## src/rtl/uart_tx_if.sv

```systemverilog
// Parallel request/config side and serial line of the UART transmitter.
// The master is the byte source; the slave is uart_tx.
interface uart_tx_if #(
  parameter int unsigned DATA_WIDTH = 8
);
  logic [DATA_WIDTH-1:0] TX_P_Data;
  logic                  TX_Data_Valid;
  logic                  TX_Parity_Enable;
  logic                  TX_Parity_Type;
  logic [3:0]            TX_Prescale;
  logic                  TX_OUT;
  logic                  TX_Busy;

  modport master (
    output TX_P_Data, TX_Data_Valid, TX_Parity_Enable, TX_Parity_Type, TX_Prescale,
    input  TX_OUT, TX_Busy
  );

  modport slave (
    input  TX_P_Data, TX_Data_Valid, TX_Parity_Enable, TX_Parity_Type, TX_Prescale,
    output TX_OUT, TX_Busy
  );
endinterface

```

## src/rtl/uart_tx.sv

```systemverilog
// UART transmitter: start bit, DATA_WIDTH data bits LSB first, optional parity, stop bit,
// each bit held for a latched prescale P (clamped to >= 4) clock cycles.
module uart_tx #(
  parameter int unsigned DATA_WIDTH = 8
) (
  input  logic   CLK,
  input  logic   RST,
  uart_tx_if.slave bus
);
  localparam int unsigned BW = (DATA_WIDTH > 1) ? $clog2(DATA_WIDTH) : 1;

  typedef enum logic [2:0] {IDLE, START, DATA, PARITY, STOP} state_t;

  state_t                state;
  logic [DATA_WIDTH-1:0] data_q;
  logic                  par_en_q;
  logic                  par_type_q;
  logic [3:0]            presc_q;
  logic [3:0]            edge_cnt;
  logic [BW-1:0]         bit_cnt;
  logic                  tx_out;
  logic                  busy;

  logic [3:0]    presc_clamp;
  logic          bit_end;
  logic          par_bit;
  logic [BW-1:0] bit_next;

  assign presc_clamp = (bus.TX_Prescale < 4'd4) ? 4'd4 : bus.TX_Prescale;
  assign bit_end     = (edge_cnt == presc_q - 4'd1);
  assign par_bit     = par_type_q ? ~^data_q : ^data_q;
  assign bit_next    = bit_cnt + BW'(1);

  assign bus.TX_OUT  = tx_out;
  assign bus.TX_Busy = busy;

  // tx_out is loaded with the value of the bit being entered, so the line
  // changes on the same edge the state does.
  always_ff @(posedge CLK or negedge RST) begin
    if (!RST) begin
      state      <= IDLE;
      data_q     <= '0;
      par_en_q   <= 1'b0;
      par_type_q <= 1'b0;
      presc_q    <= 4'd4;
      edge_cnt   <= '0;
      bit_cnt    <= '0;
      tx_out     <= 1'b1;
      busy       <= 1'b0;
    end else begin
      case (state)
        IDLE: begin
          tx_out <= 1'b1;
          busy   <= 1'b0;
          if (bus.TX_Data_Valid) begin
            data_q     <= bus.TX_P_Data;
            par_en_q   <= bus.TX_Parity_Enable;
            par_type_q <= bus.TX_Parity_Type;
            presc_q    <= presc_clamp;
            edge_cnt   <= '0;
            bit_cnt    <= '0;
            tx_out     <= 1'b0;
            busy       <= 1'b1;
            state      <= START;
          end
        end
        default: begin
          if (!bit_end) begin
            edge_cnt <= edge_cnt + 4'd1;
          end else begin
            edge_cnt <= '0;
            case (state)
              START: begin
                bit_cnt <= '0;
                tx_out  <= data_q[0];
                state   <= DATA;
              end
              DATA: begin
                if (bit_cnt == BW'(DATA_WIDTH - 1)) begin
                  bit_cnt <= '0;
                  if (par_en_q) begin
                    tx_out <= par_bit;
                    state  <= PARITY;
                  end else begin
                    tx_out <= 1'b1;
                    state  <= STOP;
                  end
                end else begin
                  bit_cnt <= bit_next;
                  tx_out  <= data_q[bit_next];
                end
              end
              PARITY: begin
                tx_out <= 1'b1;
                state  <= STOP;
              end
              default: begin
                tx_out <= 1'b1;
                busy   <= 1'b0;
                state  <= IDLE;
              end
            endcase
          end
        end
      endcase
    end
  end
endmodule

```

## src/flat_wrapper.sv

```systemverilog
// flat-port wrapper written by rule: the top's interface ports become plain ports
module uart_tx_flat 
#(
  parameter int unsigned DATA_WIDTH = 8
)
  (CLK, RST, bus_TX_P_Data, bus_TX_Data_Valid, bus_TX_Parity_Enable, bus_TX_Parity_Type, bus_TX_Prescale, bus_TX_OUT, bus_TX_Busy);
  uart_tx_if #(.DATA_WIDTH(DATA_WIDTH)) bus_i ();
  input  logic CLK;
  input  logic RST;
  input wire logic [$bits(bus_i.TX_P_Data)-1:0] bus_TX_P_Data;
  input wire logic [$bits(bus_i.TX_Data_Valid)-1:0] bus_TX_Data_Valid;
  input wire logic [$bits(bus_i.TX_Parity_Enable)-1:0] bus_TX_Parity_Enable;
  input wire logic [$bits(bus_i.TX_Parity_Type)-1:0] bus_TX_Parity_Type;
  input wire logic [$bits(bus_i.TX_Prescale)-1:0] bus_TX_Prescale;
  output wire logic [$bits(bus_i.TX_OUT)-1:0] bus_TX_OUT;
  output wire logic [$bits(bus_i.TX_Busy)-1:0] bus_TX_Busy;
  assign bus_i.TX_P_Data = bus_TX_P_Data;
  assign bus_i.TX_Data_Valid = bus_TX_Data_Valid;
  assign bus_i.TX_Parity_Enable = bus_TX_Parity_Enable;
  assign bus_i.TX_Parity_Type = bus_TX_Parity_Type;
  assign bus_i.TX_Prescale = bus_TX_Prescale;
  assign bus_TX_OUT = bus_i.TX_OUT;
  assign bus_TX_Busy = bus_i.TX_Busy;
  uart_tx #(.DATA_WIDTH(DATA_WIDTH)) u_core (.CLK(CLK), .RST(RST), .bus(bus_i));
endmodule
```

## config.mk

```make
export PLATFORM = asap7
export DESIGN_NAME = uart_tx_flat
export DESIGN_NICKNAME = d
export VERILOG_FILES = /design/src/rtl/uart_tx_if.sv /design/src/rtl/uart_tx.sv /design/src/flat_wrapper.sv
export SDC_FILE = /design/constraint.sdc
export NUM_CORES = 1
export LEC_CHECK = 0
export BUFFER_PORTS_ARGS = -buffer_cell BUFx2_ASAP7_75t_R
export CORE_ASPECT_RATIO = 0.6
export CORE_MARGIN = 2.5
export CORE_UTILIZATION = 24
export CORNER = TC
export CTS_BUF_LIST = BUFx4_ASAP7_75t_R
export DETAILED_ROUTE_END_ITERATION = 6
export PLACE_DENSITY = 0.37
export REMOVE_ABC_BUFFERS = 1
export SYNTH_ARGS = -nofsm -noshare
export SYNTH_HDL_FRONTEND = slang
export SYNTH_SLANG_ARGS = --single-unit
```

## constraint.sdc

```tcl
# times in ps, capacitances in fF
create_clock -name CLK -period 513 [get_ports CLK]
set_input_delay 102.6 -clock CLK [delete_from_list [all_inputs] [get_ports CLK]]
set_output_delay 102.6 -clock CLK [all_outputs]
set_load 2 [all_outputs]
```

==> metrics.md, run 1 <==
| Metric | Value |
|---|---|
| Status | complete, no violations |
| Total GRT Usage | 0.0261 |
| RSZ-0062 raised after global routing | false |
| FMAX | 2.94 GHz |
| First-pass GRT wire length | around 730 µm |
| Synth Flop Type | DFFASRHQNx1 |
| DRT M2 WL | roughly 210 µm |
| Post-CTS Setup Bufs | 0 |
| Reg-to-Reg Start | u_core.state[2] |
| Crit Path Max Fanout | 23 |
| GP Congestion | approximately 0.51 |
| Slowest cell on the critical path | DFFASRHQNx1 |
| Ys Warns | 1 |
| DRT Pass-1 Iters | 3 |
| Port bufs | 18 |
| Antenna-violating nets left | 0 |
| Crit path capture type | flip-flop |
| Required @ worst endpoint | roughly 550 ps |
| Period utilization | 0.663 |
| Chip Height | approximately 13 µm |
| Largest net degree at the start of global routing | 27 |
| Final std cells w/o fill | around 250 |
| Nets | ~220 |
| Mapped cell area | about 23 µm² |
| Share of cells above drive strength 1 | 0.259 |
| CTS clock-pin slew for the worst setup and hold paths | between 20 and 30 ps |
| Routed wire length on M4 | between 40 and 50 µm |
| Root buf cell | BUFx4 |
| Number of fill cells | roughly 420 |
| Synth cell types | 31 |
| FF-to-FF End | u_core.state[1] |
| Synth Area per Inst | 0.147 µm² |
| Async SR Flop Fraction | 1.00 |
| Cells along the critical path | AND3x1 > AND2x2 > AOI21x1 > OAI22x1 > AO22x2 |
| P per Cell Area | roughly 14000 nW/µm² |
| # DRC | 0 |
| Static leakage | between 15 and 20 nW |
| Routed len/inst | roughly 1.9 µm |
| Crit-path max cell delay | 105 ps |
| CP arrival | approximately 380 ps |
| Avg Vias per Cell | 5.97 |
| # setup viols final | 0 |
| Layout area overhead | 16.3% |
| Worst-Skew Late Latency | 56 ps |
| Diodes inserted | 0 |
| Mapped Cells | 156 |
| Core Region | approximately 91 µm² |
| Vias in the first global route | about 1.4k |
| Number of max-cap violations | 0 |
| CTS tree | built |
| Initial Util | 0.250 |
| Sequential fraction of the synthesis area | 0.431 |
| Startpoint Class | flip-flop |
| Routed Wire Length | approximately 470 µm |
| GR Overflow Total | 0 |
| Hold Path Class | flip-flop to flip-flop |
| Worst slew margin | 0.603 |
| Fin. Hold Viols | 0 |
| Least-Margin Pin Slew | roughly 130 ps |
| R2r worst-path depth | 5 |
| Via count | ~1.5k |
| Crit path capture | u_core.state[1] |
| DRT iter0 DRCs | 29 |
| I/O pin total | 19 |
| Sum of negative setup slack | 0 ps |
| H-tree levels | 1 |
| Inserted Clock Buffers | 3 |
| Die area | ~220 µm² |
| DR WL M3 | slightly below 200 µm |
| Skew final | about 3.4 ps |
| Peak VDD IR | between 2000 and 2500 µV |
| Setup CP Type | flip-flop to flip-flop |
| # hold bufs at CTS | 0 |
| Yosys reg bits | 26 |
| CP startpoint | u_core.state[2] |
| CTS sink cnt | 26 |
| Post-CTS sizing | 0 |
| Placed Instances | between 200 and 250 |
| HPWL Detailed | between 300 and 400 µm |
| Maximum clock path buffer count | 2 |
| Pins Over Slew Limit | 0 |
| Total Power | around 0.37 mW |
| Standard-cell row count | 27 |
| Min-Delay Path Depth | 1 |
| Die Wd | ~18 µm |
| R2r setup slk | 173 ps |
| Fin crit period | approximately 340 ps |
-- area by class of cell --
cell class	instances	area, µm²	area share
clock inverters	1	0.0729	0.00274
well taps	54	1.57	0.0592
inverters	14	0.612	0.0230
clock buffers	3	0.306	0.0115
flip-flops and latches	26	9.86	0.371
repair buffers	18	1.31	0.0493
multi-input cells	109	11.7	0.441
tie cells	26	1.14	0.0428
-- per-stage QoR --
stage	hold slack (ps)	worst slack, ps	instance area (µm²)	util
after floorplan	54.9	206	23.3	-
after global placement	57.0	181	26.2	0.287
after detailed placement	57.1	176	26.2	0.287
after CTS	55.8	172	26.6	0.291
after global routing	59.1	161	26.6	0.291
final	56.0	173	26.6	0.291
-- cell usage in the layout, fill, tap and decap left out --
cell,n
DFFASRHQNx1,26
TIEHIx1,26
AO21x1,20
BUFx2,18
INVx1,14
AND3x1,13
NOR2x1,11
NAND2x1,8
AND2x2,7
XNOR2x1,5
OAI21x1,5
XNOR2x2,5
OA21x2,4
XOR2x2,4
OA211x2,4
OR3x1,4
AOI21x1,3
OR2x2,3
BUFx4,3
OAI22x1,2
AOI211x1,2
AO32x1,2
XOR2x1,1
NOR3x1,1
AO22x2,1
AO21x2,1
OR4x1,1
NAND3x1,1
AND4x1,1
INVx3,1
-- critical path, delay by kind of cell, from the launching register on --
| kind | cells | cell delay (ps) |
|---|---|---|
| AOI/OAI and AO/OA | 3 | 104 |
| DFF | 1 | 105 |
| and+or+nand+nor | 2 | 113 |
-- cells in the mapped netlist, types with 2 or more instances --
cell type	number	area, µm²
OR2x2	3	0.262
AOI211x1	2	0.350
NAND2x1	8	0.700
NOR2x1	11	0.962
BUFx2	2	0.146
OAI21x1	5	0.583
XOR2x2	4	0.642
AO32x1	2	0.233
DFFASRHQNx1	26	9.86
OA211x2	4	0.467
OR3x1	4	0.350
OAI22x1	2	0.292
BUFx6f	2	0.292
INVx1	14	0.612
AOI21x1	3	0.350
AO21x1	20	1.75
XNOR2x1	5	0.875
XNOR2x2	5	0.802
OA21x2	4	0.408
AND2x2	7	0.612
AND3x1	13	1.14
-- worst min-delay path by stage --
stage	end	slack, ps	startpoint
floorplan	u_core.bus.TX_Busy	55	u_core.bus.TX_Busy
global placement	u_core.bus.TX_Busy	57	u_core.bus.TX_Busy
detailed placement	u_core.bus.TX_Busy	57	u_core.bus.TX_Busy
CTS	u_core.bus.TX_Busy	56	u_core.bus.TX_Busy
global route	u_core.bus.TX_Busy	59	u_core.bus.TX_Busy
finish	u_core.bus.TX_Busy	56	u_core.bus.TX_Busy
-- report_power, final --
part           switching [mW]  internal, mW
clock                  0.0193        0.0115
combinational          0.0889         0.120
sequential             0.0362        0.0960
-- cell families (layout without fill, tap and decap cells) --
family | after synthesis | in the layout | synth area share
DFF | 26 | 26 | 0.431
xor gates and xnor gates | 15 | 15 | 0.109
AOI/OAI and AO/OA | 44 | 44 | 0.205
buffers and inverters | 20 | 36 | 0.0548
other | 1 | 26 | 0.00191
and+or+nand+nor | 50 | 50 | 0.199
-- per-layer routing --
metal  vias to the layer above  share of wire  track usage
M3                          60           0.41       0.0420
M2                         855           0.45       0.0624
M7                           -              0            0
M6                           0              0            0
M5                           0          0.034      0.00919
M4                           9           0.10       0.0155
M1                         575              -            -
-- state kept, by name, indices dropped and copies added, names as in the netlist --
register	flops
u_core.state	3
u_core.presc_q	4
u_core.bus.TX_Busy	1
u_core.par_type_q	1
u_core.par_en_q	1
u_core.data_q	8
u_core.bit_cnt	3
u_core.edge_cnt	4
u_core.bus.TX_OUT	1
Power figures use the tool's default switching activity.
==> inputs of run 2 (changes only) <==
==> constraint.sdc (replaced) <==
# times in ps, capacitances in fF
create_clock -name CLK -period 350 [get_ports CLK]
set_input_delay 70 -clock CLK [delete_from_list [all_inputs] [get_ports CLK]]
set_output_delay 70 -clock CLK [all_outputs]
set_load 2 [all_outputs]
==> run 2 against run 1 <==
Compared with the run above:
- via count grew 4.0%
- non-clock buffer count grew 4
- global-route usage grew 0.18 points
- register-to-register slack lost 120 ps
- first-iteration DRC count shrank 31%
- die area is the same
- cell area grew 1.3%
- combinational power grew 50%
- clock skew shrank 0.57 ps
- power grew 47%
- sequential share of layout area shrank 0.46 points
- count of clock-buffer cells in the layout is the same
- critical path type unchanged
- largest cell class unchanged
- largest power group unchanged
- highest routed layer unchanged
==> metrics.md, run 2 (synthesized netlist as in run 1, its figures left out) <==
| Metric | Value |
|---|---|
| Maximum clock path buffer count | 2 (unchanged) |
| Root buf cell | BUFx4 (unchanged) |
| P per Cell Area | 20300 nW/µm² (was 14000 nW/µm²) |
| Status | complete, no violations (unchanged) |
| RSZ-0062 raised after global routing | false (unchanged) |
| Sum of negative setup slack | 0 ps (unchanged) |
| Fin crit period | 298 ps (was 340 ps) |
| H-tree levels | 1 (unchanged) |
| Nets | 219 (was 215) |
| Initial Util | 0.250 (unchanged) |
| Via count | 1559 (was 1499) |
| # setup viols final | 0 (unchanged) |
| Layout area overhead | 17.7% (was 16.3%) |
| Crit path capture type | flip-flop (unchanged) |
| Total Power | 0.548 mW (was 0.372 mW) |
| Inserted Clock Buffers | 3 (unchanged) |
| First-pass GRT wire length | 771 µm (was 732 µm) |
| Startpoint Class | flip-flop (unchanged) |
| Pins Over Slew Limit | 0 (unchanged) |
| CTS clock-pin slew for the worst setup and hold paths | 28 ps (was 29 ps) |
| Die area | 221 µm² (unchanged) |
| Required @ worst endpoint | 390 ps (was 555 ps) |
| Most frequent cells in the layout | DFFASRHQNx1, TIEHIx1, AO21x1 (unchanged) |
| HPWL Detailed | 401 µm (was 367 µm) |
| Top Registers | u_core.data_q: 8 flops, u_core.edge_cnt: 4 flops, u_core.presc_q: 4 flops (unchanged) |
| Number of max-cap violations | 0 (unchanged) |
| Die Wd | 17.6 µm (unchanged) |
| Skew final | 2.86 ps (was 3.43 ps) |
| Routed len/inst | 1.93 µm (was 1.86 µm) |
| I/O pin total | 19 (unchanged) |
| Post-CTS Setup Bufs | 0 (unchanged) |
| Port bufs | 18 (unchanged) |
| GR Overflow Total | 0 (unchanged) |
| Post-CTS sizing | 0 (unchanged) |
| Standard-cell row count | 27 (unchanged) |
| Chip Height | 12.6 µm (unchanged) |
| Period utilization | 0.853 (was 0.663) |
| Avg Vias per Cell | 6.11 (was 5.97) |
| Antenna-violating nets left | 0 (unchanged) |
| Fin. Hold Viols | 0 (unchanged) |
| Static leakage | 17.7 nW (was 17.1 nW) |
| Share of cells above drive strength 1 | 0.274 (was 0.259) |
| Routed Wire Length | 492 µm (was 468 µm) |
| Setup CP Type | flip-flop to flip-flop (unchanged) |
| Largest net degree at the start of global routing | 17 (was 27) |
| FMAX | 3.35 GHz (was 2.94 GHz) |
| # DRC | 0 (unchanged) |
| Worst hold slack | 18.5 ps (was 56.0 ps) |
| CTS sink cnt | 26 (unchanged) |
| Vias in the first global route | 1487 (was 1416) |
| Diodes inserted | 0 (unchanged) |
| Core Util, Final | 0.295 (was 0.291) |
| DRT iter0 DRCs | 20 (was 29) |
| Hold Path Class | input port to async pin (was flip-flop to flip-flop) |
| Total GRT Usage | 0.0279 (was 0.0261) |
| Core Region | 91.3 µm² (unchanged) |
| Least-Margin Pin Slew | 88.8 ps (was 127 ps) |
| # hold bufs at CTS | 0 (unchanged) |
| Top reg by flops | u_core.data_q (unchanged) |
| Max reg flops | 8 (unchanged) |
| CP arrival | 338 ps (was 382 ps) |
| GP Congestion | 0.520 (was 0.508) |
| Worst slew margin | 0.722 (was 0.603) |
| DRT Pass-1 Iters | 2 (was 3) |
| Peak VDD IR | 2680 µV (was 2100 µV) |
| Worst-Skew Late Latency | 55 ps (was 56 ps) |
| CTS tree | built (unchanged) |
| Crit Path Max Fanout | 16 (was 23) |
==> run 2: area by class of cell <==
type	count	area, µm²
well taps	54	1.57
repair buffers	22	1.66
clock inverters	1	0.0583
fillers	448	64.4
inverters	14	0.612
multi-input cells	109	11.7
clock buffers	3	0.306
tie cells	26	1.14
flip-flops and latches	26	9.86
==> run 2: routing by layer <==
metal	up-vias	routed length, µm	GRT usage
M7	-	0	0
M6	0	0	0
M5	0	23	0.0115
M4	17	47	0.0167
M3	60	187	0.0409
M2	899	232	0.0695
M1	583	-	-
==> run 2: worst paths after layout <==
kind | start | to | slack, ps | depth (start not counted)
max | u_core.state[0] | u_core.state[1] | 52 | 5
min | RST | u_core.bit_cnt[1] | 18 | 1
max reg2reg | u_core.state[0] | u_core.state[1] | 52 | 5
min reg2reg | u_core.bus.TX_Busy | u_core.bus.TX_Busy | 55 | 1
max in group asynchronous | RST | u_core.data_q[2] | 263 | 2
min in group CLK | bus_TX_Parity_Type | u_core.par_type_q | 31 | 2
==> run 2: per-stage QoR <==
| stage | cell area [µm²] | worst slack [ps] | instances |
|---|---|---|---|
| after detailed placement | 26.6 | 52.4 | 251 |
| after floorplan | 23.3 | 43.4 | 175 |
| after CTS | 26.9 | 48.0 | 255 |
| after global routing | 26.9 | 37.8 | 255 |
| after global placement | 26.6 | 56.9 | 251 |
| final | 26.9 | 51.6 | 255 |
==> run 2: report_power, final <==
part	internal [mW]	switching, mW	leakage, nW
clock	0.0165	0.0279	0.409
sequential	0.141	0.0495	4.52
combinational	0.179	0.134	12.8
==> run 2: critical path, cell delays in order (launching register included) <==
cell and delay, ps:
DFFASRHQNx1 90, AND3x1 45, AND2x2 50, AOI21x1 47, OAI22x1 23, AO22x2 24
==> inputs of run 3 (changes only) <==
--- a/config.mk
+++ b/config.mk
@@ -10,7 +10,6 @@
 export CORE_MARGIN = 2.5
 export CORE_UTILIZATION = 24
 export CORNER = TC
-export CTS_BUF_LIST = BUFx4_ASAP7_75t_R
 export DETAILED_ROUTE_END_ITERATION = 6
 export PLACE_DENSITY = 0.37
 export REMOVE_ABC_BUFFERS = 1
==> constraint.sdc (replaced) <==
# times in ps, capacitances in fF
create_clock -name CLK -period 350 [get_ports CLK]
set_input_delay 70 -clock CLK [delete_from_list [all_inputs] [get_ports CLK]]
set_output_delay 70 -clock CLK [all_outputs]
set_load 1 [all_outputs]
==> run 3 against run 2 <==
Compared with the run above:
- die area unchanged
- power is 1.4% higher
- via count down 0.77%
- maximum frequency barely moved
- core utilization is 0.13 points higher
- routed wire length unchanged
- sequential power about the same
- largest power group unchanged
- highest routed layer unchanged
==> metrics.md, run 3 (synthesized netlist as in run 1, its figures left out) <==
| Metric | Value |
|---|---|
| Status | complete, no violations (unchanged) |
| Least-Margin Pin Slew | 88.8 ps (about the same) |
| Diodes inserted | 0 (unchanged) |
| Pins Over Slew Limit | 0 (unchanged) |
| Peak VDD IR | 2690 µV (was 2680 µV) |
| Chip Height | 12.6 µm (unchanged) |
| GR Overflow Total | 0 (unchanged) |
| # hold bufs at CTS | 0 (unchanged) |
| Routed wire length on M4 | 47 µm (unchanged) |
| Worst-Skew Late Latency | 56 ps (was 55 ps) |
| # DRC | 0 (unchanged) |
| H-tree levels | 1 (unchanged) |
| DRT M2 WL | 232 µm (unchanged) |
| GP Congestion | 0.520 (unchanged) |
| Number of fill cells | 446 (was 448) |
| Fraction of power consumed by combinational cells | 0.562 (was 0.572) |
| Most frequent cells in the layout | DFFASRHQNx1, TIEHIx1, AO21x1 (unchanged) |
| Via count | 1547 (was 1559) |
| Startpoint Class | flip-flop (unchanged) |
| CTS clock-pin slew for the worst setup and hold paths | 28 ps (about the same) |
| First-pass GRT wire length | 771 µm (unchanged) |
| Nets | 219 (unchanged) |
| Setup CP Type | flip-flop to flip-flop (unchanged) |
| Crit path capture type | flip-flop (unchanged) |
| Placed Instances | 251 (unchanged) |
| Fin crit period | 298 ps (about the same) |
| Die area | 221 µm² (unchanged) |
| Initial Util | 0.250 (unchanged) |
| Seq pwr share | 0.343 (was 0.347) |
| Routed len/inst | 1.93 µm (unchanged) |
| Antenna-violating nets left | 0 (unchanged) |
| R2r setup slk | 52 ps (about the same) |
| Post-CTS Setup Bufs | 0 (unchanged) |
| Top reg by flops | u_core.data_q (unchanged) |
| Worst hold slack | 17.5 ps (was 18.5 ps) |
| Worst slew margin | 0.723 (was 0.722) |
| Required @ worst endpoint | 390 ps (about the same) |
| Clk network pwr share | 0.095 (was 0.081) |
| Top Registers | u_core.data_q: 8 flops, u_core.edge_cnt: 4 flops, u_core.presc_q: 4 flops (unchanged) |
| Root buf cell | BUFx4 (unchanged) |
| Vias in the first global route | 1487 (unchanged) |
| Layout area overhead | 18.2% (was 17.7%) |
| RSZ-0062 raised after global routing | false (unchanged) |
| Port bufs | 18 (unchanged) |
| Static leakage | 17.9 nW (was 17.7 nW) |
| CTS sink cnt | 26 (unchanged) |
| Area of the multi-input gates | 11.7 µm² (unchanged) |
| I/O pin total | 19 (unchanged) |
| Avg Vias per Cell | 6.07 (was 6.11) |
| Die Wd | 17.6 µm (unchanged) |
| Crit Path Max Fanout | 16 (unchanged) |
| DRT Pass-1 Iters | 2 (unchanged) |
| # setup viols final | 0 (unchanged) |
| Switching share of power | 0.379 (was 0.387) |
| P_int | 0.345 mW (was 0.336 mW) |
| Total GRT Usage | 0.0279 (unchanged) |
| DR WL M3 | 187 µm (unchanged) |
| Skew final | 2.88 ps (was 2.86 ps) |
| Maximum clock path buffer count | 2 (unchanged) |
| DRT iter0 DRCs | 22 (was 20) |
| Number of max-cap violations | 0 (unchanged) |
| Core Region | 91.3 µm² (unchanged) |
| Share of cells above drive strength 1 | 0.274 (unchanged) |
| Sw Pwr | 0.211 mW (was 0.212 mW) |
| Post-CTS sizing | 0 (unchanged) |
| CP arrival | 339 ps (was 338 ps) |
| Inserted Clock Buffers | 3 (unchanged) |
| P per Cell Area | 20500 nW/µm² (was 20300 nW/µm²) |
| HPWL Detailed | 401 µm (unchanged) |
| Routed Wire Length | 492 µm (unchanged) |
| Final std cells w/o fill | 255 (unchanged) |
| Register Area | 9.86 µm² (unchanged) |
| Top layer in use | M5 (unchanged) |
| Standard-cell row count | 27 (unchanged) |
| Fin. Hold Viols | 0 (unchanged) |
| Hold Path Class | input port to async pin (unchanged) |
| Max reg flops | 8 (unchanged) |
| FMAX | 3.35 GHz (about the same) |
| CTS tree | built (unchanged) |
| Largest net degree at the start of global routing | 17 (unchanged) |
| Sum of negative setup slack | 0 ps (unchanged) |
| Period utilization | 0.852 (was 0.853) |
run 3: cell types whose count changed in the layout (fill, tap and decap cells not counted):
cell / change
BUFx8: +1
INVx2: -1
run 3: final timing paths:
| check | start | end | cells after the start |
|---|---|---|---|
| max reg2reg | u_core.state[0] | u_core.state[1] | 5 |
| min | RST | u_core.bit_cnt[1] | 1 |
| max | u_core.state[0] | u_core.state[1] | 5 |
| max in group asynchronous | RST | u_core.data_q[5] | 2 |
| min reg2reg | u_core.bus.TX_Busy | u_core.bus.TX_Busy | 1 |
| min in group CLK | bus_TX_Parity_Type | u_core.par_type_q | 2 |
run 3: critical path: stages (launching register included):
cell         delay (ps)
DFFASRHQNx1          90
AND3x1               45
AND2x2               51
AOI21x1              47
OAI22x1              23
AO22x2               24
run 3: area by class of cell:
class,instances,share of cell area
multi-input cells,109,0.433
flip-flops and latches,26,0.364
repair buffers,22,0.0615
well taps,54,0.0582
tie cells,26,0.0420
inverters,14,0.0226
clock buffers,4,0.0178
run 3: per-layer routing:
layer	vias up	track usage
M7	-	0
M6	0	0
M5	0	0.0115
M4	17	0.0167
M3	57	0.0409
M2	890	0.0695
M1	583	-
run 3: power groups by stage:
stage	Clock [mW]	Combinational, mW	Sequential, mW
floorplan	0	0.276	0.188
global placement	0	0.313	0.194
detailed placement	0	0.314	0.193
CTS	0.0542	0.314	0.191
global route	0.0570	0.328	0.195
finish	0.0529	0.312	0.190
run 3: metrics by stage:
step	power (mW)	area, µm²	setup WS, ps	utilization
detailed placement	0.507	26.6	52.4	0.291
floorplan	0.464	23.3	43.4	-
global route	0.579	27.0	37.5	0.296
finish	0.555	27.0	51.7	0.296
CTS	0.559	27.0	47.7	0.296
global placement	0.507	26.6	56.9	0.291
